## src/rtl/pipe_pkg.sv

```systemverilog
// Shared types and default widths for the pipeline skid register.
package pipe_pkg;

  localparam int DATA_W_DEFAULT = 32;
  localparam int CTRL_W_DEFAULT = 16;
  localparam int CNT_W_DEFAULT  = 16;

  // EMPTY: nothing held; FULL: main holds an entry; SKID: main and skid both hold one.
  typedef enum logic [1:0] {
    EMPTY = 2'd0,
    FULL  = 2'd1,
    SKID  = 2'd2
  } pipe_state_t;

  // The block can take a new entry unless both storage registers are occupied.
  function automatic logic state_accepts(input pipe_state_t s);
    return (s != SKID);
  endfunction

endpackage

```

## src/rtl/sat_counter.sv

```systemverilog
// Saturating up-counter with synchronous clear; clear beats increment.
module sat_counter #(
  parameter int WIDTH = 16
) (
  input  logic             CLK,
  input  logic             RST_N,
  input  logic             inc,
  input  logic             clr,
  output logic [WIDTH-1:0] count
);

  logic [WIDTH-1:0] count_reg;
  logic [WIDTH-1:0] count_next;

  // Next count: clear first, otherwise step up unless already at all-ones.
  always_comb begin
    count_next = count_reg;
    if (clr) begin
      count_next = '0;
    end else if (inc && (count_reg != {WIDTH{1'b1}})) begin
      count_next = count_reg + 1'b1;
    end
  end

  // Counter register with asynchronous reset.
  always_ff @(posedge CLK or negedge RST_N) begin
    if (!RST_N) begin
      count_reg <= '0;
    end else begin
      count_reg <= count_next;
    end
  end

  assign count = count_reg;

endmodule

```

## src/rtl/pipe_skid_reg.sv

```systemverilog
// Two-entry pipeline register (main + skid) with registered IN_READY,
// flush, zero-gated control output and a back-pressure cycle counter.
module pipe_skid_reg #(
  parameter int DATA_W = pipe_pkg::DATA_W_DEFAULT,
  parameter int CTRL_W = pipe_pkg::CTRL_W_DEFAULT,
  parameter int CNT_W  = pipe_pkg::CNT_W_DEFAULT
) (
  input  logic              CLK,
  input  logic              RST_N,
  input  logic              FLUSH,
  input  logic              IN_VALID,
  output logic              IN_READY,
  input  logic [DATA_W-1:0] IN_DATA,
  input  logic [CTRL_W-1:0] IN_CTRL,
  output logic              OUT_VALID,
  input  logic              OUT_READY,
  output logic [DATA_W-1:0] OUT_DATA,
  output logic [CTRL_W-1:0] OUT_CTRL,
  input  logic              CNT_CLR,
  output logic [CNT_W-1:0]  STALL_CNT
);

  import pipe_pkg::*;

  pipe_state_t       state_reg, state_next;
  logic [DATA_W-1:0] main_data_reg, main_data_next;
  logic [CTRL_W-1:0] main_ctrl_reg, main_ctrl_next;
  logic [DATA_W-1:0] skid_data_reg, skid_data_next;
  logic [CTRL_W-1:0] skid_ctrl_reg, skid_ctrl_next;
  logic              in_ready_reg;

  logic out_valid;
  logic in_xfer;
  logic out_xfer;
  logic stall;

  assign out_valid = (state_reg != EMPTY);
  assign in_xfer   = IN_VALID && in_ready_reg;
  assign out_xfer  = out_valid && OUT_READY;
  assign stall     = out_valid && !OUT_READY;

  // Next-state and storage-load decisions; FLUSH overrides everything and
  // discards any entry offered in the same cycle.
  always_comb begin
    state_next     = state_reg;
    main_data_next = main_data_reg;
    main_ctrl_next = main_ctrl_reg;
    skid_data_next = skid_data_reg;
    skid_ctrl_next = skid_ctrl_reg;

    case (state_reg)
      EMPTY: begin
        if (in_xfer) begin
          state_next     = FULL;
          main_data_next = IN_DATA;
          main_ctrl_next = IN_CTRL;
        end
      end
      FULL: begin
        if (in_xfer && out_xfer) begin
          main_data_next = IN_DATA;
          main_ctrl_next = IN_CTRL;
        end else if (in_xfer) begin
          state_next     = SKID;
          skid_data_next = IN_DATA;
          skid_ctrl_next = IN_CTRL;
        end else if (out_xfer) begin
          state_next = EMPTY;
        end
      end
      SKID: begin
        if (out_xfer) begin
          state_next     = FULL;
          main_data_next = skid_data_reg;
          main_ctrl_next = skid_ctrl_reg;
        end
      end
      default: begin
        state_next = EMPTY;
      end
    endcase

    if (FLUSH) begin
      state_next     = EMPTY;
      main_data_next = main_data_reg;
      main_ctrl_next = main_ctrl_reg;
      skid_data_next = skid_data_reg;
      skid_ctrl_next = skid_ctrl_reg;
    end
  end

  // State, storage and the registered ready flag (derived from next state so
  // OUT_READY never reaches IN_READY combinationally).
  always_ff @(posedge CLK or negedge RST_N) begin
    if (!RST_N) begin
      state_reg     <= EMPTY;
      main_data_reg <= '0;
      main_ctrl_reg <= '0;
      skid_data_reg <= '0;
      skid_ctrl_reg <= '0;
      in_ready_reg  <= 1'b1;
    end else begin
      state_reg     <= state_next;
      main_data_reg <= main_data_next;
      main_ctrl_reg <= main_ctrl_next;
      skid_data_reg <= skid_data_next;
      skid_ctrl_reg <= skid_ctrl_next;
      in_ready_reg  <= state_accepts(state_next);
    end
  end

  assign IN_READY  = in_ready_reg;
  assign OUT_VALID = out_valid;
  assign OUT_DATA  = main_data_reg;
  assign OUT_CTRL  = out_valid ? main_ctrl_reg : '0;

  sat_counter #(
    .WIDTH(CNT_W)
  ) u_stall_cnt (
    .CLK   (CLK),
    .RST_N (RST_N),
    .inc   (stall),
    .clr   (CNT_CLR),
    .count (STALL_CNT)
  );

endmodule

```

## config.mk

```make
export PLATFORM = ihp-sg13g2
export DESIGN_NAME = pipe_skid_reg
export DESIGN_NICKNAME = d
export VERILOG_FILES = /design/src/rtl/pipe_pkg.sv /design/src/rtl/sat_counter.sv /design/src/rtl/pipe_skid_reg.sv
export SDC_FILE = /design/constraint.sdc
export NUM_CORES = 1
export LEC_CHECK = 0
export BUFFER_PORTS_ARGS = -buffer_cell sg13g2_buf_1
export CAP_MARGIN = 25
export CORE_MARGIN = 20
export CORE_UTILIZATION = 45
export CTS_BUF_LIST = sg13g2_buf_16
export CTS_CLUSTER_DIAMETER = 100
export DETAILED_ROUTE_END_ITERATION = 12
export GPL_ROUTABILITY_DRIVEN = 0
export PLACE_DENSITY = 0.79
export SYNTH_ARGS = -nofsm -noshare
export SYNTH_HDL_FRONTEND = slang
export SYNTH_HIERARCHICAL = 1
export SYNTH_SLANG_ARGS = --single-unit
```

## constraint.sdc

```tcl
create_clock -name CLK -period 3.3 [get_ports CLK]
set_input_delay 0.66 -clock CLK [delete_from_list [all_inputs] [get_ports CLK]]
set_output_delay 0.66 -clock CLK [all_outputs]
set_load 0.01 [all_outputs]
```

## Word-level counts from Yosys, hierarchy flattened

Index checks and enable logic that the tools add are counted.
Widths: inputs -> output; s select.

- Register bits after elaboration: 115
- Output and inout port bits: 66
- Logic and storage cells: 47

- Add/sub/neg operators: 1
- Eq/ne operators: 7
- Muxes and demuxes: 18
- Bitwise logic cells: 2
- Reduce and logical (&&, ||, !) cells: 12

Operators by type and width:

| cell | number |
|---|---|
| $mux 16 | 6 |
| $mux 32 | 3 |
| $pmux 32 s3 | 1 |
| $pmux 16 s3 | 1 |
| $add 16x1->16 const B | 1 |
| $ne 16x16->1 const B | 1 |
| $mux 2 | 6 |
| $ne 2x2->1 const B | 4 |
| $pmux 2 s3 | 1 |
| $logic_and 1x1->1 | 5 |
| $reduce_and 5->1 | 1 |
| $reduce_and 4->1 | 1 |
| $reduce_bool 2->1 | 2 |
| $reduce_bool 3->1 | 1 |
| $eq 2x1->1 const B | 1 |
| $eq 2x2->1 const B | 1 |
| $logic_not 2->1 | 1 |
| $not 1->1 | 2 |
| $logic_not 1->1 | 1 |

## Logic depth before layout (Yosys ltp)

Gate-level depths: netlist (run 1).

- Depth in word-level cells: 8
- Depth in mapped cells: 7

## Modules after synthesis

The synthesis (run 1) kept the hierarchy.

By module, submodules not included:

| module | times used | cells an instance | area each (um^2) |
|---|---|---|---|
| pipe_skid_reg | 1 | 297 | 8,114.0 |
| sat_counter | 1 | 89 | 1,466.0 |

## Least setup slack after synthesis (run 1)

No wires, ideal clock.

- Path type: in2reg
- Start: in OUT_READY
- End: reg u_stall_cnt.count_reg[13], in the netlist u_stall_cnt/count[13]
- Arrival: 1.576 ns
- Path slack: 1.602 ns
- Stages on the path: 5
- Path buffers: 0
- Path through: nor2_1 nand3_1 nor4_2 and3_1 mux2_1

- Cells in the longest elaborated chain, start to end: 4

Ends and longest elaborated chain:

| what | line | RTL |
|---|---|---|
| from (decl) | pipe_skid_reg.sv:16 | `input logic OUT_READY,` |
| $logic_not 1->1 | pipe_skid_reg.sv:40 | `assign stall = out_valid && !OUT_READY;` |
| $logic_and 1x1->1 | pipe_skid_reg.sv:40 |  |
| $logic_and 1x1->1 | sat_counter.sv:20 | `end else if (inc && (count_reg != {WIDTH{1'b1}})) begin` |
| $reduce_bool 2->1 (no source line) | n/a |  |
| to (signal assigned) | sat_counter.sv:30 | `count_reg <= count_next;` |
| to (decl) | sat_counter.sv:12 | `logic [WIDTH-1:0] count_reg;` |

No other way between the ends.
A chain may end at the register's enable or synchronous reset.

## Worst setup path after layout (run 1)

- Start: in OUT_READY
- End: reg main_data_reg[9], in the netlist OUT_DATA[9]

- Cells in the longest elaborated chain, start to end: 4

Ends and longest elaborated chain:

| what | line | RTL |
|---|---|---|
| $logic_and 1x1->1 (*) | pipe_skid_reg.sv:39 | `assign out_xfer = out_valid && OUT_READY;` |
| $logic_and 1x1->1 | pipe_skid_reg.sv:60 | `if (in_xfer && out_xfer) begin` |
| $ne 2x2->1 (no source line) | n/a |  |
| $reduce_and 5->1 (no source line) (*) | n/a |  |
| to (signal assigned) | pipe_skid_reg.sv:104 | `main_data_reg <= main_data_next;` |
| to (decl) | pipe_skid_reg.sv:26 | `logic [DATA_W-1:0] main_data_reg, main_data_next;` |

Mark *: on every way between the ends. The rest lies on a longest branch, timed or not.

==> summary.txt, run 1 <==
Run status
  • Status: complete, but fails checks
  • Failing checks: max-fanout violations

Timing
  • Final setup viols: 0
  • Endpoints failing hold: 0
  • Slew @ Worst Pin: 0.407 ns
  • Slew margin rel.: 0.838
  • Minimum clock period after layout: 1.89 ns
  • FMAX: 0.530 GHz
  • Crit path setup slack, layout: 1.41 ns
  • Fin Setup TNS: 0 ns
  • Final Max Tran Viols: 0
  • Worst clock skew: 0.00413 ns
  • Tcrit/Tclk final: 0.572
  • RSZ-0062 raised after global routing: no
  • Max-fanout violation count: 1

Global routing
  • Global-route wire length before repair: 28.8 mm
  • Vias in the first global route: 4000
  • Pin count of the biggest net entering global routing: 17
  • Overflow after GRT: 0
  • Global Route Usage Sum: 0.0748
  • Initial antenna violation count: 0

Final layout
  • Cell Count, Final, Fillers Out: 590
  • P&R area growth vs syn: 32.8%
  • Nets: 633
  • Ant. Diodes: 0
  • Most common cell after layout, fill and taps aside: buf_1
  • Final Util: 0.626
  • Most frequent cells in the layout: buf_1 (160), mux2_1 (146), dfrbpq_1 (115)
  • Share of cells above drive strength 1: 0.0915
  • Fillers: 954

Worst setup path
  • R2r setup slk: 1.49 ns
  • Crit path to: OUT_DATA[9]
  • Reg2Reg Depth: 7
  • Setup crit start kind: input pin
  • Data arrival time of the worst path: 2.04 ns
  • R2r endpoint: u_stall_cnt/count[13]
  • Element type at the critical path end: flip-flop
  • Crit path launch: OUT_READY
  • Worst EP required: 3.45 ns
  • CP Max Fanout: 8
  • Critical path class: in -> reg
  • RR Startpoint: state_reg[0]

Die
  • Die Span X: 186 um
  • Tap cell count: 0
  • Site Rows: 37
  • Initial Util: 0.471
  • Core area: 20300 um2
  • Die Span Y: 186 um
  • Die area: 34600 um2
  • I/O pins: 120

Clock network
  • H-tree depth: 5
  • Clock transition at the registers of the reported paths: 0.02 ns
  • CTS sink count: 115
  • PostCTS Resize Cnt: 0
  • Latest clock arrival within the worst-skew pair: 0.28 ns
  • Clock Tree Root: buf_16
  • Hold-fix buffers at CTS: 0
  • CTS tree: built
  • Post CTS Setup Buffer Count: 0
  • CTS max path bufs: 3
  • CTS Buf Count: 49

Drt
  • Iter 0 DRT Violations: 107
  • Detailed-route via count: 3615
  • Top sig layer: Metal4
  • Wl on Metal2: 9.84 mm
  • Residual DRC: 0
  • Vias per inst: 6.13
  • Routed Antenna Nets: 0
  • Drt first pass iters: 5
  • Drt wl/cell: 31.5 um
  • Metal4 routed WL: 431 um
  • Metal3 WL: 8.31 mm
  • WL final: 18.6 mm

Power
  • Pwr/cell area: 444 nW/um2
  • Tot Pwr: 5.65 mW
  • IR drop worst, VDD: 3740 uV
  • Lkg Pwr: 595 nW

Synth
  • Yosys top cell by area: dfrbpq_1
  • Synthesized cell area: 9580 um2
  • #FFs+latches synth: 115
  • Synth Instances: 386
  • Synth area leaders: dfrbpq_1 (59%), mux2_1 (28%), nor2b_1 (2.3%)
  • Post-Syn Area per Cell: 24.8 um2
  • Post-Synthesis Net Count: 440
  • Cell variety after synth: 28
  • Sequential fraction of the synthesis area: 0.588
  • Synth top area share: 0.588
  • Synth warn: 4

Placed design
  • Post-place setup slack: 1.11 ns
  • Post-DP HPWL: 13.3 mm
  • Placed cells: 528
  • Number of port buffers: 119

Run
  • MaxCap Viol Count: 0

Min path
  • Hold Path Class: reg -> reg
-- worst min-delay path by stage --
stage / depth (start not counted) / startpoint / slack (ns) / endpoint
after floorplan: 1 / main_ctrl_reg[0] / 0.30 / main_ctrl_reg[0]
after global placement: 2 / u_stall_cnt/count[11] / 0.29 / u_stall_cnt/count[11]
after detailed placement: 1 / OUT_DATA[17] / 0.31 / OUT_DATA[17]
after CTS: 1 / main_ctrl_reg[11] / 0.31 / main_ctrl_reg[11]
after global routing: 1 / OUT_DATA[18] / 0.32 / OUT_DATA[18]
final: 1 / main_ctrl_reg[9] / 0.31 / main_ctrl_reg[9]
-- area by class of cell --
cell class	instances	area (um2)	share of cell area
Sequential cell	115	5630	0.443
Multi-Input combinational cell	244	3590	0.282
Clock buffer	49	2220	0.175
Timing Repair Buffer	161	1170	0.0920
Clock inverter	13	70.8	0.00556
Inverter	8	43.5	0.00342
-- cells in the mapped netlist --
library cell and number:
buf_1 8, nor2b_2 1, or2_1 4, and2_1 1, nor2_2 1, nand2b_1 2, dfrbpq_1 115, buf_4 4
and3_1 2, buf_2 2, nand3b_1 1, and4_1 4, buf_8 2, buf_16 3, a221oi_1 1, nor2b_1 24
nand2_1 5, nand4_1 3, a22oi_1 1, nor4_2 1, mux2_1 146, nor2_1 7, o21ai_1 5, nand3_1 5
a21oi_1 17, a21oi_2 1, inv_1 8, nor3_1 12
-- metal layers --
layer | vias to the layer above | GRT usage
Metal1 | 1878 | -
Metal2 | 1682 | 0.185
Metal3 | 55 | 0.119
Metal4 | 0 | 0.00249
Metal5 | - | 0
-- kinds of logic (layout without fill, tap and decap cells) --
kind of cell | count (synthesis) | after routing | synth area share
DFF | 115 | 115 | 0.588
AOI/OAI and AO/OA | 25 | 25 | 0.0250
buffers and inverters | 27 | 231 | 0.0377
muxes | 146 | 146 | 0.277
and+or+nand+nor | 73 | 73 | 0.0727
-- through the flow --
stage | area, um2 | hold slack (ns)
3_3_place_gp | 10400 | 0.286
6_report | 12700 | 0.310
2_1_floorplan | 9580 | 0.297
5_1_grt | 12700 | 0.323
4_1_cts | 12700 | 0.315
3_5_place_dp | 10400 | 0.309
-- critical path: stages --
cell	delay, ns
buf_1	0.13
nor2b_1	0.15
a22oi_1	0.12
a21oi_2	0.24
buf_1	0.26
buf_1	0.26
mux2_1	0.22
-- report_power, final --
| group | switching, mW | internal, mW |
|---|---|---|
| Combinational | 0.165 | 0.247 |
| Clock | 0.679 | 2.16 |
| Sequential | 0.109 | 2.29 |
No activity file was read; power rests on OpenSTA's default activity.
==> run 2: changes to the inputs <==
--- a/config.mk
+++ b/config.mk
@@ -13,7 +13,7 @@
 export CTS_CLUSTER_DIAMETER = 100
 export DETAILED_ROUTE_END_ITERATION = 12
 export GPL_ROUTABILITY_DRIVEN = 0
-export PLACE_DENSITY = 0.79
+export PLACE_DENSITY = 0.82
 export SYNTH_ARGS = -nofsm -noshare
 export SYNTH_HDL_FRONTEND = slang
 export SYNTH_HIERARCHICAL = 1
==> constraint.sdc (replaced) <==
create_clock -name CLK -period 1.7 [get_ports CLK]
set_input_delay 0.34 -clock CLK [delete_from_list [all_inputs] [get_ports CLK]]
set_output_delay 0.34 -clock CLK [all_outputs]
set_load 0.01 [all_outputs]
==> summary.txt, run 2 (synthesis results as in run 1) <==
Run status
  • Status: complete, but fails checks (unchanged)
  • Failing checks: max-fanout violations (unchanged)

Timing
  • Fin Setup TNS: 0 ns (unchanged)
  • Final Max Tran Viols: 0 (unchanged)
  • Max-fanout violation count: 1 (unchanged)
  • Worst clock skew: 0.0137 ns (was 0.00413 ns)
  • Minimum clock period after layout: 1.40 ns
  • Endpoints failing hold: 0 (unchanged)
  • Crit path setup slack, layout: 0.296 ns (was 1.41 ns)
  • RSZ-0062 raised after global routing: no (unchanged)
  • Tcrit/Tclk final: 0.826
  • Slew @ Worst Pin: 0.381 ns (was 0.407 ns)
  • Final setup viols: 0 (unchanged)
  • FMAX: 0.712 GHz
  • Slew margin rel.: 0.848 (was 0.838)
  • Hold slack: 0.242 ns (was 0.310 ns)

Worst setup path
  • Data arrival time of the worst path: 1.56 ns (was 2.04 ns)
  • Crit path launch: state_reg[0] (was OUT_READY)
  • CP Max Fanout: 6 (was 8)
  • Worst EP required: 1.86 ns (was 3.45 ns)
  • Slowest stage delay, CP: 0.30 ns (was 0.26 ns)
  • Critical path class: reg -> reg (was in -> reg)
  • Crit path to: u_stall_cnt/count[8] (was OUT_DATA[9])
  • R2r endpoint: u_stall_cnt/count[8] (was u_stall_cnt/count[13])
  • Reg2Reg Depth: 7 (unchanged)
  • Cell mode on critical path: nor3_1 (was buf_1)
  • Worst path cell trace: nor2_2 -> nor2_1 -> buf_1 -> nand2_1 -> nor3_1 -> and4_1 -> nor3_1 (was buf_1 -> nor2b_1 -> a22oi_1 -> a21oi_2 -> buf_1 -> buf_1 -> mux2_1)
  • Setup crit start kind: flip-flop (was input pin)
  • Worst Path Buf+Inv: 1 (was 3)
  • Critical path's top delay family: simple AND/OR/NAND/NOR gates (was buffers and inverters)
  • Crit-path slowest cell: nor3_1 (was buf_1)
  • RR Startpoint: state_reg[0] (unchanged)
  • Element type at the critical path end: flip-flop (unchanged)
  • Crit path depth: 7 (unchanged)
  • R2r setup slk: 0.30 ns (was 1.49 ns)

Die
  • I/O pins: 120 (unchanged)
  • Die Span X: 186 um (unchanged)
  • Tap cell count: 0 (unchanged)
  • Die Span Y: 186 um (unchanged)
  • Initial Util: 0.471 (unchanged)
  • Core area: 20300 um2 (unchanged)
  • Die area: 34600 um2 (unchanged)
  • Site Rows: 37 (unchanged)

Drt
  • Wl on Metal2: 9.59 mm (was 9.84 mm)
  • Drt wl/cell: 30.6 um (was 31.5 um)
  • Residual DRC: 0 (unchanged)
  • WL final: 18.5 mm (was 18.6 mm)
  • Drt first pass iters: 4 (was 5)
  • Routed Antenna Nets: 0 (unchanged)
  • Metal3 WL: 8.62 mm (was 8.31 mm)
  • Detailed-route via count: 3692 (was 3615)
  • Metal4 routed WL: 242 um (was 431 um)
  • Vias per inst: 6.12 (was 6.13)
  • Iter 0 DRT Violations: 208 (was 107)

Placed design
  • Area post-placement: 10600 um2 (was 10400 um2)
  • Post-place setup slack: 0.206 ns (was 1.11 ns)
  • Number of port buffers: 119 (unchanged)
  • Post-DP HPWL: 13.5 mm (was 13.3 mm)

Global routing
  • Global-route wire length before repair: 29.1 mm (was 28.8 mm)
  • Vias in the first global route: 4223 (was 4000)
  • Initial antenna violation count: 0 (unchanged)
  • Pin count of the biggest net entering global routing: 17 (unchanged)
  • Global Route Usage Sum: 0.0736 (was 0.0748)
  • Overflow after GRT: 0 (unchanged)

Clock network
  • Clock transition at the registers of the reported paths: 0.02 ns (about the same)
  • CTS sink count: 115 (unchanged)
  • Post CTS Setup Buffer Count: 0 (unchanged)
  • CTS Buf Count: 49 (unchanged)
  • Hold-fix buffers at CTS: 0 (unchanged)
  • H-tree depth: 5 (unchanged)
  • CTS max path bufs: 3 (unchanged)
  • PostCTS Resize Cnt: 0 (unchanged)
  • Clock Tree Root: buf_16 (unchanged)
  • CTS tree: built (unchanged)
  • Latest clock arrival within the worst-skew pair: 0.28 ns (about the same)

Final layout
  • Final Util: 0.636 (was 0.626)
  • Ant. Diodes: 0 (unchanged)
  • P&R area growth vs syn: 35.1% (was 32.8%)
  • Fillers: 901 (was 954)
  • Cell area after layout: 12900 um2 (was 12700 um2)
  • Nets: 646 (was 633)
  • Most common cell after layout, fill and taps aside: buf_1 (unchanged)
  • Share of cells above drive strength 1: 0.121 (was 0.0915)
  • Most frequent cells in the layout: buf_1 (154), mux2_1 (146), dfrbpq_1 (115) (was buf_1 (160), mux2_1 (146), dfrbpq_1 (115))

Power
  • Lkg Pwr: 593 nW (was 595 nW)
  • IR drop worst, VDD: 9820 uV (was 3740 uV)
  • Pwr/cell area: 847 nW/um2 (was 444 nW/um2)

Run
  • MaxCap Viol Count: 0 (unchanged)

Min path
  • Hold Path Class: in -> reg (was reg -> reg)
  • Hold path depth: 2 (was 1)
[run 2: cell types whose count changed in the layout (fill, tap and decap cells not counted)]
cell   previous run  this run
buf_1           160       154
buf_2             1        14
buf_8             0         6
[run 2: worst min path at each step]
stage / start / to
2_1_floorplan: main_ctrl_reg[0] / main_ctrl_reg[0]
3_3_place_gp: u_stall_cnt/count[11] / u_stall_cnt/count[11]
3_5_place_dp: u_stall_cnt/count[11] / u_stall_cnt/count[11]
4_1_cts: IN_DATA[25] / skid_data_reg[25]
5_1_grt: IN_CTRL[1] / skid_ctrl_reg[1]
6_report: FLUSH / state_reg[0]
[run 2: stage by stage]
step / total power, mW / cells
global placement: 5.44 / 540
detailed placement: 5.48 / 541
finish: 11.0 / 603
CTS: 11.0 / 603
global route: 11.3 / 603
floorplan: 5.14 / 386
[run 2: cell type report]
cell class                      count  area, um2  area share
Multi-Input combinational cell    244       3590       0.277
Clock buffer                       49       2220       0.172
Timing Repair Buffer              174       1390       0.107
Clock inverter                     13       70.8     0.00547
Sequential cell                   115       5630       0.435
Inverter                            8       43.5     0.00336
[run 2: worst register-to-register path: cells and delay by family, from the launching register on]
kind / cells / stage delay (ns)
buf+inv: 1 / 0.14
simple gates: 6 / 0.92
flops: 1 / 0.23
[run 2: per-layer routing]
metal,share of wire,track usage,vias up
Metal3,0.47,0.122,58
Metal5,0,0,-
Metal2,0.52,0.179,1731
Metal1,-,-,1903
Metal4,0.013,0.000131,0
[run 2: where the power goes]
group	switching [mW]	internal, mW
registers	0.204	4.44
clock network	1.32	4.19
logic	0.317	0.494
total	1.84	9.12
